==> config.mk <==
export PLATFORM = ihp-sg13g2
export DESIGN_NAME = alu_issue_ctrl
export DESIGN_NICKNAME = d
export VERILOG_FILES = /design/src/rtl/alu_issue_ctrl_pkg.sv /design/src/rtl/alu_issue_ctrl_regfile.sv /design/src/rtl/alu_issue_ctrl.sv
export SDC_FILE = /design/constraint.sdc
export NUM_CORES = 1
export LEC_CHECK = 0
export BUFFER_PORTS_ARGS = -buffer_cell sg13g2_buf_2
export CELL_PAD_IN_SITES_DETAIL_PLACEMENT = 1
export CELL_PAD_IN_SITES_GLOBAL_PLACEMENT = 2
export CORE_MARGIN = 17
export CORE_UTILIZATION = 46
export CTS_CLUSTER_SIZE = 4
export DETAILED_ROUTE_END_ITERATION = 8
export PLACE_DENSITY_LB_ADDON = 0.1
export SYNTH_ARGS = -nofsm -noshare
export SYNTH_HDL_FRONTEND = slang
export SYNTH_SLANG_ARGS = --single-unit
export TNS_END_PERCENT = 5
==> constraint.sdc <==
create_clock -name clk -period 2.3 [get_ports clk]
set_input_delay 0.115 -clock clk [delete_from_list [all_inputs] [get_ports clk]]
set_output_delay 0.115 -clock clk [all_outputs]
set_load 0.02 [all_outputs]
==> src/rtl/alu_issue_ctrl_pkg.sv <==
// Shared definitions for the ALU issue controller: widths, opcodes, FSM states and
// instruction field positions.
package alu_issue_ctrl_pkg;

   localparam int unsigned DataW = 16;
   localparam int unsigned NRegs = 8;
   localparam int unsigned AddrW = 3;
   localparam int unsigned ImmW  = 9;

   // Opcodes. 0001..1010 go to the ALU, 1011 loads an immediate, 1100..1111 are undefined.
   localparam logic [3:0] OpNop = 4'b0000;
   localparam logic [3:0] OpAdd = 4'b0001;
   localparam logic [3:0] OpSub = 4'b0010;
   localparam logic [3:0] OpAnd = 4'b0011;
   localparam logic [3:0] OpOr  = 4'b0100;
   localparam logic [3:0] OpXor = 4'b0101;
   localparam logic [3:0] OpShl = 4'b0110;
   localparam logic [3:0] OpShr = 4'b0111;
   localparam logic [3:0] OpMul = 4'b1000;
   localparam logic [3:0] OpLt  = 4'b1001;
   localparam logic [3:0] OpEq  = 4'b1010;
   localparam logic [3:0] OpLdi = 4'b1011;

   // Instruction field bit positions
   localparam int unsigned OpMsb  = 15;
   localparam int unsigned OpLsb  = 12;
   localparam int unsigned RdMsb  = 11;
   localparam int unsigned RdLsb  = 9;
   localparam int unsigned Rs1Msb = 8;
   localparam int unsigned Rs1Lsb = 6;
   localparam int unsigned Rs2Msb = 5;
   localparam int unsigned Rs2Lsb = 3;
   localparam int unsigned ImmMsb = 8;
   localparam int unsigned ImmLsb = 0;

   typedef enum logic [1:0] {
      StIdle,
      StDecode,
      StExec,
      StWb
   } state_e;

   function automatic logic is_alu_op(input logic [3:0] op);
      return (op >= OpAdd) && (op <= OpEq);
   endfunction

endpackage

==> src/rtl/alu_issue_ctrl_regfile.sv <==
// 8x16 register file with r0 hardwired to zero.
// Ports:
//   clk, rst_n            clock, async active-low clear of all entries
//   raddr_a_i/rdata_a_o   async read port A
//   raddr_b_i/rdata_b_o   async read port B
//   dbg_addr_i/dbg_data_o async debug read port
//   we_i/waddr_i/wdata_i  synchronous write port; writes to r0 are dropped
module alu_issue_ctrl_regfile
   import alu_issue_ctrl_pkg::*;
(
   input  logic             clk,
   input  logic             rst_n,
   input  logic [AddrW-1:0] raddr_a_i,
   output logic [DataW-1:0] rdata_a_o,
   input  logic [AddrW-1:0] raddr_b_i,
   output logic [DataW-1:0] rdata_b_o,
   input  logic [AddrW-1:0] dbg_addr_i,
   output logic [DataW-1:0] dbg_data_o,
   input  logic             we_i,
   input  logic [AddrW-1:0] waddr_i,
   input  logic [DataW-1:0] wdata_i
);

   logic [DataW-1:0] mem_q [NRegs];

   always_ff @(posedge clk or negedge rst_n) begin
      if (!rst_n) begin
         for (int i = 0; i < NRegs; i++) begin
            mem_q[i] <= '0;
         end
      end else if (we_i && (waddr_i != '0)) begin
         mem_q[waddr_i] <= wdata_i;
      end
   end

   assign rdata_a_o  = (raddr_a_i == '0)  ? '0 : mem_q[raddr_a_i];
   assign rdata_b_o  = (raddr_b_i == '0)  ? '0 : mem_q[raddr_b_i];
   assign dbg_data_o = (dbg_addr_i == '0) ? '0 : mem_q[dbg_addr_i];

endmodule

==> src/rtl/alu_issue_ctrl.sv <==
// Decode/issue/writeback controller in front of a 16-bit combinational ALU.
// One instruction in flight: IDLE -> DECODE -> [EXEC] -> WB -> IDLE.
// Ports:
//   clk, rst_n                    clock, async active-low reset
//   instr_valid_i/instr_ready_o   instruction handshake; ready only in IDLE
//   instr_i                       instruction word
//   alu_a_o/alu_b_o/alu_op_o      ALU operands and opcode, driven only in EXEC
//   alu_result_i                  ALU result (only [16:0] is used)
//   wb_valid_o/wb_addr_o/wb_data_o  writeback pulse, destination and value
//   zero_flag_o/carry_flag_o      flags of the last ALU op
//   illegal_op_o                  one-cycle pulse for an undefined opcode
//   dbg_addr_i/dbg_data_o         debug register read
module alu_issue_ctrl
   import alu_issue_ctrl_pkg::*;
(
   input  logic             clk,
   input  logic             rst_n,
   input  logic             instr_valid_i,
   output logic             instr_ready_o,
   input  logic [15:0]      instr_i,
   output logic [DataW-1:0] alu_a_o,
   output logic [DataW-1:0] alu_b_o,
   output logic [3:0]       alu_op_o,
   input  logic [31:0]      alu_result_i,
   output logic             wb_valid_o,
   output logic [AddrW-1:0] wb_addr_o,
   output logic [DataW-1:0] wb_data_o,
   output logic             zero_flag_o,
   output logic             carry_flag_o,
   output logic             illegal_op_o,
   input  logic [AddrW-1:0] dbg_addr_i,
   output logic [DataW-1:0] dbg_data_o
);

   state_e           state_q;
   logic [15:0]      instr_q;
   logic             instr_ready_q;
   logic [DataW-1:0] alu_a_q;
   logic [DataW-1:0] alu_b_q;
   logic [3:0]       alu_op_q;
   logic             wb_valid_q;
   logic [AddrW-1:0] wb_addr_q;
   logic [DataW-1:0] wb_data_q;
   logic             wb_alu_q;
   logic             wb_carry_q;
   logic             illegal_q;
   logic             zero_q;
   logic             carry_q;

   logic [3:0]       op;
   logic [AddrW-1:0] rd;
   logic [AddrW-1:0] rs1;
   logic [AddrW-1:0] rs2;
   logic [ImmW-1:0]  imm9;
   logic [DataW-1:0] rs1_data;
   logic [DataW-1:0] rs2_data;

   assign op   = instr_q[OpMsb:OpLsb];
   assign rd   = instr_q[RdMsb:RdLsb];
   assign rs1  = instr_q[Rs1Msb:Rs1Lsb];
   assign rs2  = instr_q[Rs2Msb:Rs2Lsb];
   assign imm9 = instr_q[ImmMsb:ImmLsb];

   // Upper result bits belong to wide ALU ops (e.g. multiply) and are not written back.
   logic unused_alu_hi;
   assign unused_alu_hi = ^alu_result_i[31:17];

   alu_issue_ctrl_regfile u_regfile (
      .clk        (clk),
      .rst_n      (rst_n),
      .raddr_a_i  (rs1),
      .rdata_a_o  (rs1_data),
      .raddr_b_i  (rs2),
      .rdata_b_o  (rs2_data),
      .dbg_addr_i (dbg_addr_i),
      .dbg_data_o (dbg_data_o),
      .we_i       (wb_valid_q),
      .waddr_i    (wb_addr_q),
      .wdata_i    (wb_data_q)
   );

   always_ff @(posedge clk or negedge rst_n) begin
      if (!rst_n) begin
         state_q       <= StIdle;
         instr_q       <= '0;
         instr_ready_q <= 1'b1;
         alu_a_q       <= '0;
         alu_b_q       <= '0;
         alu_op_q      <= '0;
         wb_valid_q    <= 1'b0;
         wb_addr_q     <= '0;
         wb_data_q     <= '0;
         wb_alu_q      <= 1'b0;
         wb_carry_q    <= 1'b0;
         illegal_q     <= 1'b0;
         zero_q        <= 1'b0;
         carry_q       <= 1'b0;
      end else begin
         wb_valid_q <= 1'b0;
         illegal_q  <= 1'b0;
         unique case (state_q)
            StIdle: begin
               if (instr_valid_i && instr_ready_q) begin
                  instr_q       <= instr_i;
                  instr_ready_q <= 1'b0;
                  state_q       <= StDecode;
               end
            end
            StDecode: begin
               if (is_alu_op(op)) begin
                  // rf cannot change before EXEC, so operands are captured here.
                  alu_a_q  <= rs1_data;
                  alu_b_q  <= rs2_data;
                  alu_op_q <= op;
                  state_q  <= StExec;
               end else if (op == OpLdi) begin
                  wb_valid_q <= 1'b1;
                  wb_addr_q  <= rd;
                  wb_data_q  <= {{(DataW - ImmW){1'b0}}, imm9};
                  wb_alu_q   <= 1'b0;
                  state_q    <= StWb;
               end else begin
                  // NOP and undefined opcodes pass through WB as a bubble so every
                  // non-ALU instruction takes three cycles from accept to ready.
                  illegal_q <= (op != OpNop);
                  wb_alu_q  <= 1'b0;
                  state_q   <= StWb;
               end
            end
            StExec: begin
               wb_valid_q <= 1'b1;
               wb_addr_q  <= rd;
               wb_data_q  <= alu_result_i[DataW-1:0];
               wb_carry_q <= alu_result_i[DataW];
               wb_alu_q   <= 1'b1;
               alu_a_q    <= '0;
               alu_b_q    <= '0;
               alu_op_q   <= '0;
               state_q    <= StWb;
            end
            StWb: begin
               if (wb_valid_q && wb_alu_q) begin
                  zero_q  <= (wb_data_q == '0);
                  carry_q <= wb_carry_q;
               end
               instr_ready_q <= 1'b1;
               state_q       <= StIdle;
            end
         endcase
      end
   end

   assign instr_ready_o = instr_ready_q;
   assign alu_a_o       = alu_a_q;
   assign alu_b_o       = alu_b_q;
   assign alu_op_o      = alu_op_q;
   assign wb_valid_o    = wb_valid_q;
   assign wb_addr_o     = wb_addr_q;
   assign wb_data_o     = wb_data_q;
   assign zero_flag_o   = zero_q;
   assign carry_flag_o  = carry_q;
   assign illegal_op_o  = illegal_q;

endmodule

==> results of run 1 <==
[logic make-up (layout without fill, tap and decap cells)]
group | count (synthesis) | count (layout) | synth area share
AO/OA/AOI/OAI | 117 | 117 | 0.06739
buffers and inverters | 101 | 340 | 0.05219
flip-flops | 192 | 192 | 0.5029
multiplexers | 249 | 249 | 0.2928
AND/OR/NAND/NOR | 173 | 173 | 0.08469
[power breakdown]
| part | switching (mW) | internal (mW) | total (mW) |
|---|---|---|---|
| Sequential | 0.955 | 6.53 | 7.48 |
| Clock | 1.05 | 2.07 | 3.12 |
| Combinational | 2.49 | 2.94 | 5.42 |
[metal layers]
layer,wire (um),track usage
Metal5,0,0
Metal3,19690,0.1678
Metal2,22940,0.2560
Metal4,720,0
[worst max-delay path, cell delays in order (launching register included)]
cell and delay, ns:
dfrbpq_1 0.32, buf_1 0.33, buf_1 0.31, mux2_1 0.23, a221oi_1 0.15, nand3b_1 0.14, o21ai_1 0.06
[cell usage in the layout (no fill, tap or decap), drive strengths merged, types with 7 or more instances in the layout]
cell type,count
a221oi,29
a22oi,19
buf,299
dfrbpq,192
dlygate4sd3,34
inv,7
mux2,201
mux4,48
nand2,71
nand2b,33
nand3b,33
nor2,10
o21ai,64
[final cells by class]
cell class	instances	share of cell area
Timing Repair Buffer	284	0.1195
Multi-Input combinational cell	539	0.3802
Inverter	7	0.001741
Clock buffer	49	0.06873
Sequential cell	192	0.4298
[final timing paths]
check,start,to,slack [ns],cells after the start
setup / recovery,instr_q[6]$_DFFE_PN0P_,alu_a_o[5]$_DFFE_PN0P_,0.63,6
hold / removal,rst_n,wb_data_o[15]$_DFFE_PN0P_,0.12,2
setup reg to reg,instr_q[6]$_DFFE_PN0P_,alu_a_o[5]$_DFFE_PN0P_,0.63,6
hold reg to reg,alu_b_o[11]$_DFFE_PN0P_,alu_b_o[11]$_DFFE_PN0P_,0.29,2
max in group asynchronous,rst_n,u_regfile.mem_q[54]$_DFFE_PN0P_,1.51,5
min in group clk,alu_result_i[10],wb_data_o[10]$_DFFE_PN0P_,0.28,4
[flip-flops by register name, indices dropped and copies added (netlist names), 2 cells and up]
register / count
u_regfile.mem_q: 112
alu_b_o: 16
alu_op_o: 4
wb_data_o: 16
instr_q: 16
state_q: 2
alu_a_o: 16
wb_addr_o: 3
==> impl_metrics.json, run 1 <==
{
  "area_growth_pct": 17.01,
  "drtIter0Drc": 464,
  "p_total_mw": 16.02,
  "gp_congestion": 0.5282,
  "vias": 7483,
  "placed_cell_area_mm2": 0.01982,
  "slew_viol_final": 0,
  "worstSetupPathType": "flop to flop",
  "io_pins": 130,
  "finalCriticalPeriod_ns": 1.669,
  "setup.worst_path.end_class": "flop",
  "clock-skew-final_ns": 0.004151,
  "regArea_mm2": 0.009406,
  "fillers": 2315,
  "synth_ff_type": "dfrbpq_1",
  "synth_top_area_cell": "dfrbpq_1",
  "cap_viol_max_count": 0,
  "route.detailed.wl_per_inst_um": 40.48,
  "final_area_mm2": 0.02188,
  "critPathMaxFanout": 8,
  "dp.cells": 988,
  "p_leak_nw": 1185,
  "clk_latency_ns": 0.38,
  "cts_sinks": 192,
  "cts-resized-gates": 0,
  "layoutNonFillerInstCount": 1071,
  "power_density_mw_per_mm2": 732.1,
  "synth_top_area_frac": 0.5029,
  "drive_gt1_frac": 0.1643,
  "grt_pass1_vias": 8270,
  "grt_max_degree": 17,
  "ys_seq_area_frac": 0.5029,
  "status": "finished, violations left",
  "setup.worst_path.start_class": "flop",
  "drv_fanout": 1,
  "grt_pass1_wl_mm": 65.40,
  "synthCells": 832,
  "cts_hold_buf": 34,
  "dr.pass1.iters": 4,
  "grt_overflow": 0,
  "grtUsageTotal": 0.1038,
  "whs_ns": 0.1155,
  "violations": "max-fanout violations",
  "antenna_cells": 0,
  "slew_headroom": 0.7597,
  "avgSynthCellArea_um2": 22.48,
  "yosysWarnings": 1,
  "place_ws_ns": 0.6506,
  "clockBufferDepth": 3,
  "hold_violations": 0,
  "viasPerCell": 6.987,
  "dpl.hpwl_mm": 33.30,
  "antenna_found_initial": 0,
  "ant_nets": 0,
  "rows": 52,
  "numCtsBuffers": 49,
  "post-cts-setup-buffer-count": 0,
  "cts_tree": "built",
  "layout_setup_ws_ns": 0.6313,
  "initial_core_util": 0.4731,
  "cp.arrival_ns": 1.92,
  "finish.utilization": 0.5536,
  "yosys.cell_count.top_type": "mux2_1",
  "multi_input_area_mm2": 0.008321,
  "drc_errors": 0,
  "synth_area_mm2": 0.01870,
  "ir_drop_mv": 10.05,
  "hp-class": "primary input to asynchronous set/reset pin",
  "fin_nets": 1127,
  "synth-seq-cells": 192,
  "numPortBuffers": 114,
  "synth_common_cells": "201 x mux2_1, 192 x dfrbpq_1, 71 x nand2_1, 64 x o21ai_1, 48 x mux4_1",
  "n_tap_cell": 0,
  "cp.required_ns": 2.55,
  "synthTopCellsByArea": "dfrbpq_1 50%, mux2_1 20%, mux4_1 9.8%, o21ai_1 3.1%, nand2_1 2.8%",
  "ys_types": 28,
  "root_buffer": "buf_8",
  "setup_viol": 0,
  "worst_slew_pin_slew_ns": 0.6026,
  "dieHeight_um": 235.6,
  "rsz0062_at_grt": "no",
  "synthesis.nets": 886,
  "fmax_mhz": 599.3,
  "path_clk_slew_ns": 0.03,
  "core_mm2": 0.03953,
  "htreeDepth": 5,
  "dieWidth_um": 235.6,
  "period_share": 0.7255,
  "wirelength_mm": 43.36,
  "dieArea_mm2": 0.05553,
  "setup_tns_ns": 0
}
Note: power is estimated with default switching activity, not from simulation.
==> inputs of run 2 (changes only) <==
Settings changed: CORE_UTILIZATION 46 to 38.
Clock period 2.3 ns to 1.36 ns, I/O delays scaled along.
==> run 2 against run 1 <==
  * The flow still finishes with violations (max-fanout violations)
  * Flip-flop and latch count unchanged
  * Clock skew increased by 0.00086 ns
  * Global-route usage decreased by 1.4 points
  * Cell area increased by 3.0%
  * Clock power increased by 69%
  * Critical endpoint is now alu_b_o[13]$_DFFE_PN0P_
==> impl_metrics.json, run 2 (same netlist as run 1, synthesis figures left out) <==
{
  "status": "finished, violations left",
  "violations": "max-fanout violations",
  "place_ws_ns": 0.06589,
  "clock-skew-final_ns": 0.005010,
  "setup_tns_ns": 0,
  "core_mm2": 0.04851,
  "reg2reg_slack_ns": 0.11,
  "grt_max_degree": 17,
  "cts_sinks": 192,
  "numCtsBuffers": 49,
  "ir_drop_mv": 11.94,
  "post-cts-setup-buffer-count": 0,
  "fin_nets": 1162,
  "grt_pass1_vias": 8519,
  "grt_overflow": 0,
  "switching_share": 0.2797,
  "drtIter0Drc": 387,
  "dieArea_mm2": 0.06546,
  "hp-class": "primary input to flop",
  "hold_violations": 0,
  "antenna_found_initial": 0,
  "dpl.hpwl_mm": 34.42,
  "setup_viol": 0,
  "cts_tree": "built",
  "wl_metal2_mm": 22.07,
  "rows": 58,
  "route.detailed.wl_per_inst_um": 40.04,
  "area_growth_pct": 20.53,
  "dieHeight_um": 255.9,
  "initial_core_util": 0.3855,
  "viasPerCell": 6.920,
  "dr.pass1.iters": 4,
  "cp_slowest_stage_delay_ns": 0.23,
  "power_density_mw_per_mm2": 1226,
  "cp.arrival_ns": 1.50,
  "p_leak_nw": 1716,
  "gp_congestion": 0.5151,
  "worstPathCellList": "a21o_1, a221oi_1, buf_8, buf_2, buf_1, o21ai_1",
  "layout_setup_ws_ns": 0.1115,
  "dr_wl_metal3_mm": 21.29,
  "antenna_cells": 0,
  "clk_latency_ns": 0.37,
  "wirelength_mm": 44.28,
  "wl_metal4_um": 918,
  "cp.required_ns": 1.61,
  "finalCriticalPeriod_ns": 1.249,
  "dieWidth_um": 255.9,
  "comb_power_share": 0.350,
  "largest_reg_flops": 112,
  "slew_viol_final": 0,
  "numPortBuffers": 114,
  "critPathMaxFanout": 8,
  "ant_nets": 0,
  "slew_headroom": 0.8621,
  "power.internal_mw": 19.91,
  "setup.worst_path.end_class": "flop",
  "slowest_stage": "a221oi_1",
  "p_clk_frac": 0.190,
  "setup.worst_path.start_class": "flop",
  "grt_pass1_wl_mm": 67.01,
  "p_seq_frac": 0.459,
  "htreeDepth": 5,
  "cap_viol_max_count": 0,
  "layout_commonest_cell": "mux2_1",
  "worstSetupPathType": "flop to flop",
  "root_buffer": "buf_8",
  "drive_gt1_frac": 0.2089,
  "grtUsageTotal": 0.09018,
  "drv_fanout": 1,
  "rsz0062_at_grt": "no",
  "whs_ns": 0.2357,
  "io_pins": 130,
  "period_share": 0.9180,
  "final_cell_mix": "201 x mux2_1, 192 x dfrbpq_1, 150 x buf_2, 107 x buf_1, 71 x nand2_1",
  "vias": 7654,
  "clockBufferDepth": 3,
  "power.switching_mw": 7.732,
  "largest-register": "u_regfile.mem_q",
  "n_tap_cell": 0,
  "path_clk_slew_ns": 0.03,
  "drc_errors": 0,
  "worst_slew_pin_slew_ns": 0.3457,
  "fmax_mhz": 800.9
}
-- run 2: final timing paths --
path | startpoint | cells after the start | end
max in group asynchronous | rst_n | 4 | alu_op_o[2]$_DFFE_PN0P_
worst min register to register | alu_b_o[1]$_DFFE_PN0P_ | 2 | alu_b_o[1]$_DFFE_PN0P_
worst min-delay path | alu_result_i[11] | 4 | wb_data_o[11]$_DFFE_PN0P_
worst max register to register | instr_q[14]$_DFFE_PN0P_ | 6 | alu_b_o[13]$_DFFE_PN0P_
worst max-delay path | instr_q[14]$_DFFE_PN0P_ | 6 | alu_b_o[13]$_DFFE_PN0P_
min in group asynchronous | rst_n | 2 | instr_q[6]$_DFFE_PN0P_
-- run 2: timing repair --
action | 4_1_cts | 5_1_grt
endpoints found under the hold margin | 36 | 0
endpoints found under the setup margin | 0 | 11
hold buffers | 35 | 0
resized for setup | 0 | 5
-- run 2: layout make-up --
cell class | instances | area [um^2]
inverter | 7 | 38.10
sequential | 192 | 9406
timing repair buffer | 319 | 3264
clock buffer | 49 | 1504
multi-input combinational | 539 | 8330
fill | 3009 | 25970
-- run 2: worst max-delay path: cells and delay by family, from the launching register on --
family | cells | cell delay (ns)
compound gates | 3 | 0.47
flops | 1 | 0.22
buf+inv | 3 | 0.43
-- run 2: metrics by stage --
step | utilization | instance area [um^2] | cells | power [mW]
6_report | 0.4647 | 22540 | 1106 | 27.65
5_1_grt | 0.4647 | 22540 | 1106 | 29.06
4_1_cts | 0.4644 | 22530 | 1106 | 27.81
3_5_place_dp | 0.4216 | 20450 | 1022 | 22.44
3_3_place_gp | 0.4216 | 20450 | 1022 | 22.19
2_1_floorplan | - | 18700 | 832 | 19.09
-- run 2: layer usage --
| layer | part of all wire | global-route usage |
|---|---|---|
| Metal4 | 0.021 | 0 |
| Metal2 | 0.50 | 0.2109 |
| Metal5 | 0 | 0 |
| Metal3 | 0.48 | 0.1550 |
-- run 2: power by group through the flow --
stage / registers [mW] / logic (mW) / clock network (mW)
5_1_grt: 13.0 / 10.5 / 5.58
3_3_place_gp: 12.6 / 9.54 / 0
6_report: 12.7 / 9.68 / 5.26
4_1_cts: 12.7 / 9.79 / 5.32
3_5_place_dp: 12.8 / 9.68 / 0
2_1_floorplan: 12.2 / 6.84 / 0
==> inputs of run 3 (changes only) <==
==> constraint.sdc (replaced) <==
create_clock -name clk -period 1.36 [get_ports clk]
set_input_delay 0.136 -clock clk [delete_from_list [all_inputs] [get_ports clk]]
set_output_delay 0.136 -clock clk [all_outputs]
set_load 0.02 [all_outputs]
==> run 3 against run 2 <==
  * The run still ends with max-fanout violations unresolved
  * Register-to-register slack hardly changed
  * Wire length grew 2.1%
  * Clock skew grew 0.023 ns
  * Critical path depth down 2
  * Hold slack got worse by 0.071 ns
  * Maximum frequency shrank 2.4%
  * Via count shrank 0.41%
  * Sequential power is essentially flat
  * Cell count increased by 0.45%
==> impl_metrics.json, run 3 (same netlist as run 1, synthesis figures left out) <==
{
  "viasPerCell": 6.861,
  "setup.worst_path.end_class": "output pin",
  "grt_pass1_wl_mm": 66.62,
  "largest_reg_flops": 112,
  "ff2ff_path_depth": 6,
  "multi_input_area_mm2": 0.008332,
  "status": "finished, violations left",
  "wl_metal2_mm": 23.92,
  "violations": "max-fanout violations",
  "period_share": 0.9409,
  "hp-class": "primary input to asynchronous set/reset pin",
  "p_leak_nw": 1716,
  "drv_fanout": 1,
  "grtUsageTotal": 0.09036,
  "root_buffer": "buf_8",
  "htreeDepth": 5,
  "hold_violations": 0,
  "antenna_cells": 0,
  "setup_viol": 0,
  "place_ws_ns": 0.01615,
  "dieHeight_um": 255.9,
  "cp.arrival_ns": 1.14,
  "dr.pass1.iters": 4,
  "wl_metal4_um": 499,
  "layout_setup_ws_ns": 0.08035,
  "finalCriticalPeriod_ns": 1.280,
  "p_total_mw": 27.81,
  "fin_nets": 1167,
  "route.detailed.wl_per_inst_um": 40.69,
  "drc_errors": 0,
  "setup.worst_path.start_class": "flop",
  "drtIter0Drc": 351,
  "n_tap_cell": 0,
  "clockBufferDepth": 3,
  "slew_headroom": 0.8634,
  "power_density_mw_per_mm2": 1228,
  "wirelength_mm": 45.20,
  "layoutNonFillerInstCount": 1111,
  "dpl.hpwl_mm": 35.08,
  "ant_nets": 0,
  "critPathMaxFanout": 4,
  "drive_gt1_frac": 0.2277,
  "cp.required_ns": 1.22,
  "post-cts-setup-buffer-count": 0,
  "largest-register": "u_regfile.mem_q",
  "dr_wl_metal3_mm": 20.78,
  "vias": 7623,
  "slew_viol_final": 0,
  "dp.cells": 1028,
  "initial_core_util": 0.3855,
  "setup_tns_ns": 0,
  "grt_pass1_vias": 8368,
  "numPortBuffers": 114,
  "dieArea_mm2": 0.06546,
  "fmax_mhz": 781.5,
  "rows": 58,
  "cap_viol_max_count": 0,
  "clock-skew-final_ns": 0.02846,
  "gp_congestion": 0.5138,
  "grt_max_degree": 17,
  "path_clk_slew_ns": 0.03,
  "area_growth_pct": 21.04,
  "worstSetupPathType": "flop to output pin",
  "io_pins": 130,
  "grt_overflow": 0,
  "regArea_mm2": 0.009440,
  "rsz0062_at_grt": "yes",
  "clk_latency_ns": 0.39,
  "dieWidth_um": 255.9,
  "antenna_found_initial": 0,
  "cts_sinks": 192,
  "whs_ns": 0.1642,
  "fillers": 2979,
  "layout_commonest_cell": "mux2_1",
  "core_mm2": 0.04851,
  "numCtsBuffers": 49,
  "ir_drop_mv": 14.49,
  "worst_slew_pin_slew_ns": 0.3425,
  "cts_tree": "built",
  "final_cell_mix": "201 x mux2_1, 173 x dfrbpq_1, 150 x buf_2, 111 x buf_1, 71 x nand2_1"
}
[run 3: per-stage QoR]
stage / area (um^2) / utilization
5_1_grt: 22640 / 0.4666
4_1_cts: 22590 / 0.4656
6_report: 22640 / 0.4666
3_3_place_gp: 20530 / 0.4231
2_1_floorplan: 18700 / -
3_5_place_dp: 20530 / 0.4231
[run 3: layout make-up]
class                      instances  share of cell area
clock buffer                      49             0.06644
multi-input combinational        539              0.3680
sequential                       192              0.4170
timing repair buffer             324              0.1468
inverter                           7            0.001683
[run 3: layer usage]
metal,up-vias,GRT usage,share of wire
Metal1,3824,-,-
Metal2,3713,0.2189,0.53
Metal3,84,0.1493,0.46
Metal4,2,0,0.011
Metal5,-,0,0.00015
[run 3: path summary, 6_finish.rpt]
path | start | to | slack, ns
worst max-delay path | u_regfile.mem_q[38]$_DFFE_PN0P_ | dbg_data_o[6] | 0.08
worst min-delay path | rst_n | instr_q[8]$_DFFE_PN0P_ | 0.16
worst max register to register | instr_q[14]$_DFFE_PN0P_ | alu_a_o[11]$_DFFE_PN0P_ | 0.11
worst min register to register | zero_flag_o$_DFFE_PN0P_ | zero_flag_o$_DFFE_PN0P_ | 0.29
max in group asynchronous | rst_n | alu_op_o[3]$_DFFE_PN0P_ | 0.77
min in group clk | zero_flag_o$_DFFE_PN0P_ | zero_flag_o$_DFFE_PN0P_ | 0.29
[run 3: power by group]
part / switching (mW) / total, mW / internal [mW]
Sequential: 1.65 / 12.7 / 11.1
Clock: 1.79 / 5.29 / 3.50
Combinational: 4.38 / 9.79 / 5.40
Total: 7.82 / 27.8 / 20.0
[run 3: worst max-delay path, stage by stage, from the launching register on]
cell      delay (ns)
dfrbpq_1        0.21
mux2_1          0.11
a22oi_1         0.06
o21ai_1         0.21
buf_2           0.16
[run 3: timing repair]
item / in CTS / in global routing
hold buffers: 34 / 0
setup endpoints to repair: 0 / 22
hold endpoints to repair: 34 / 0
gates resized for setup: 0 / 25
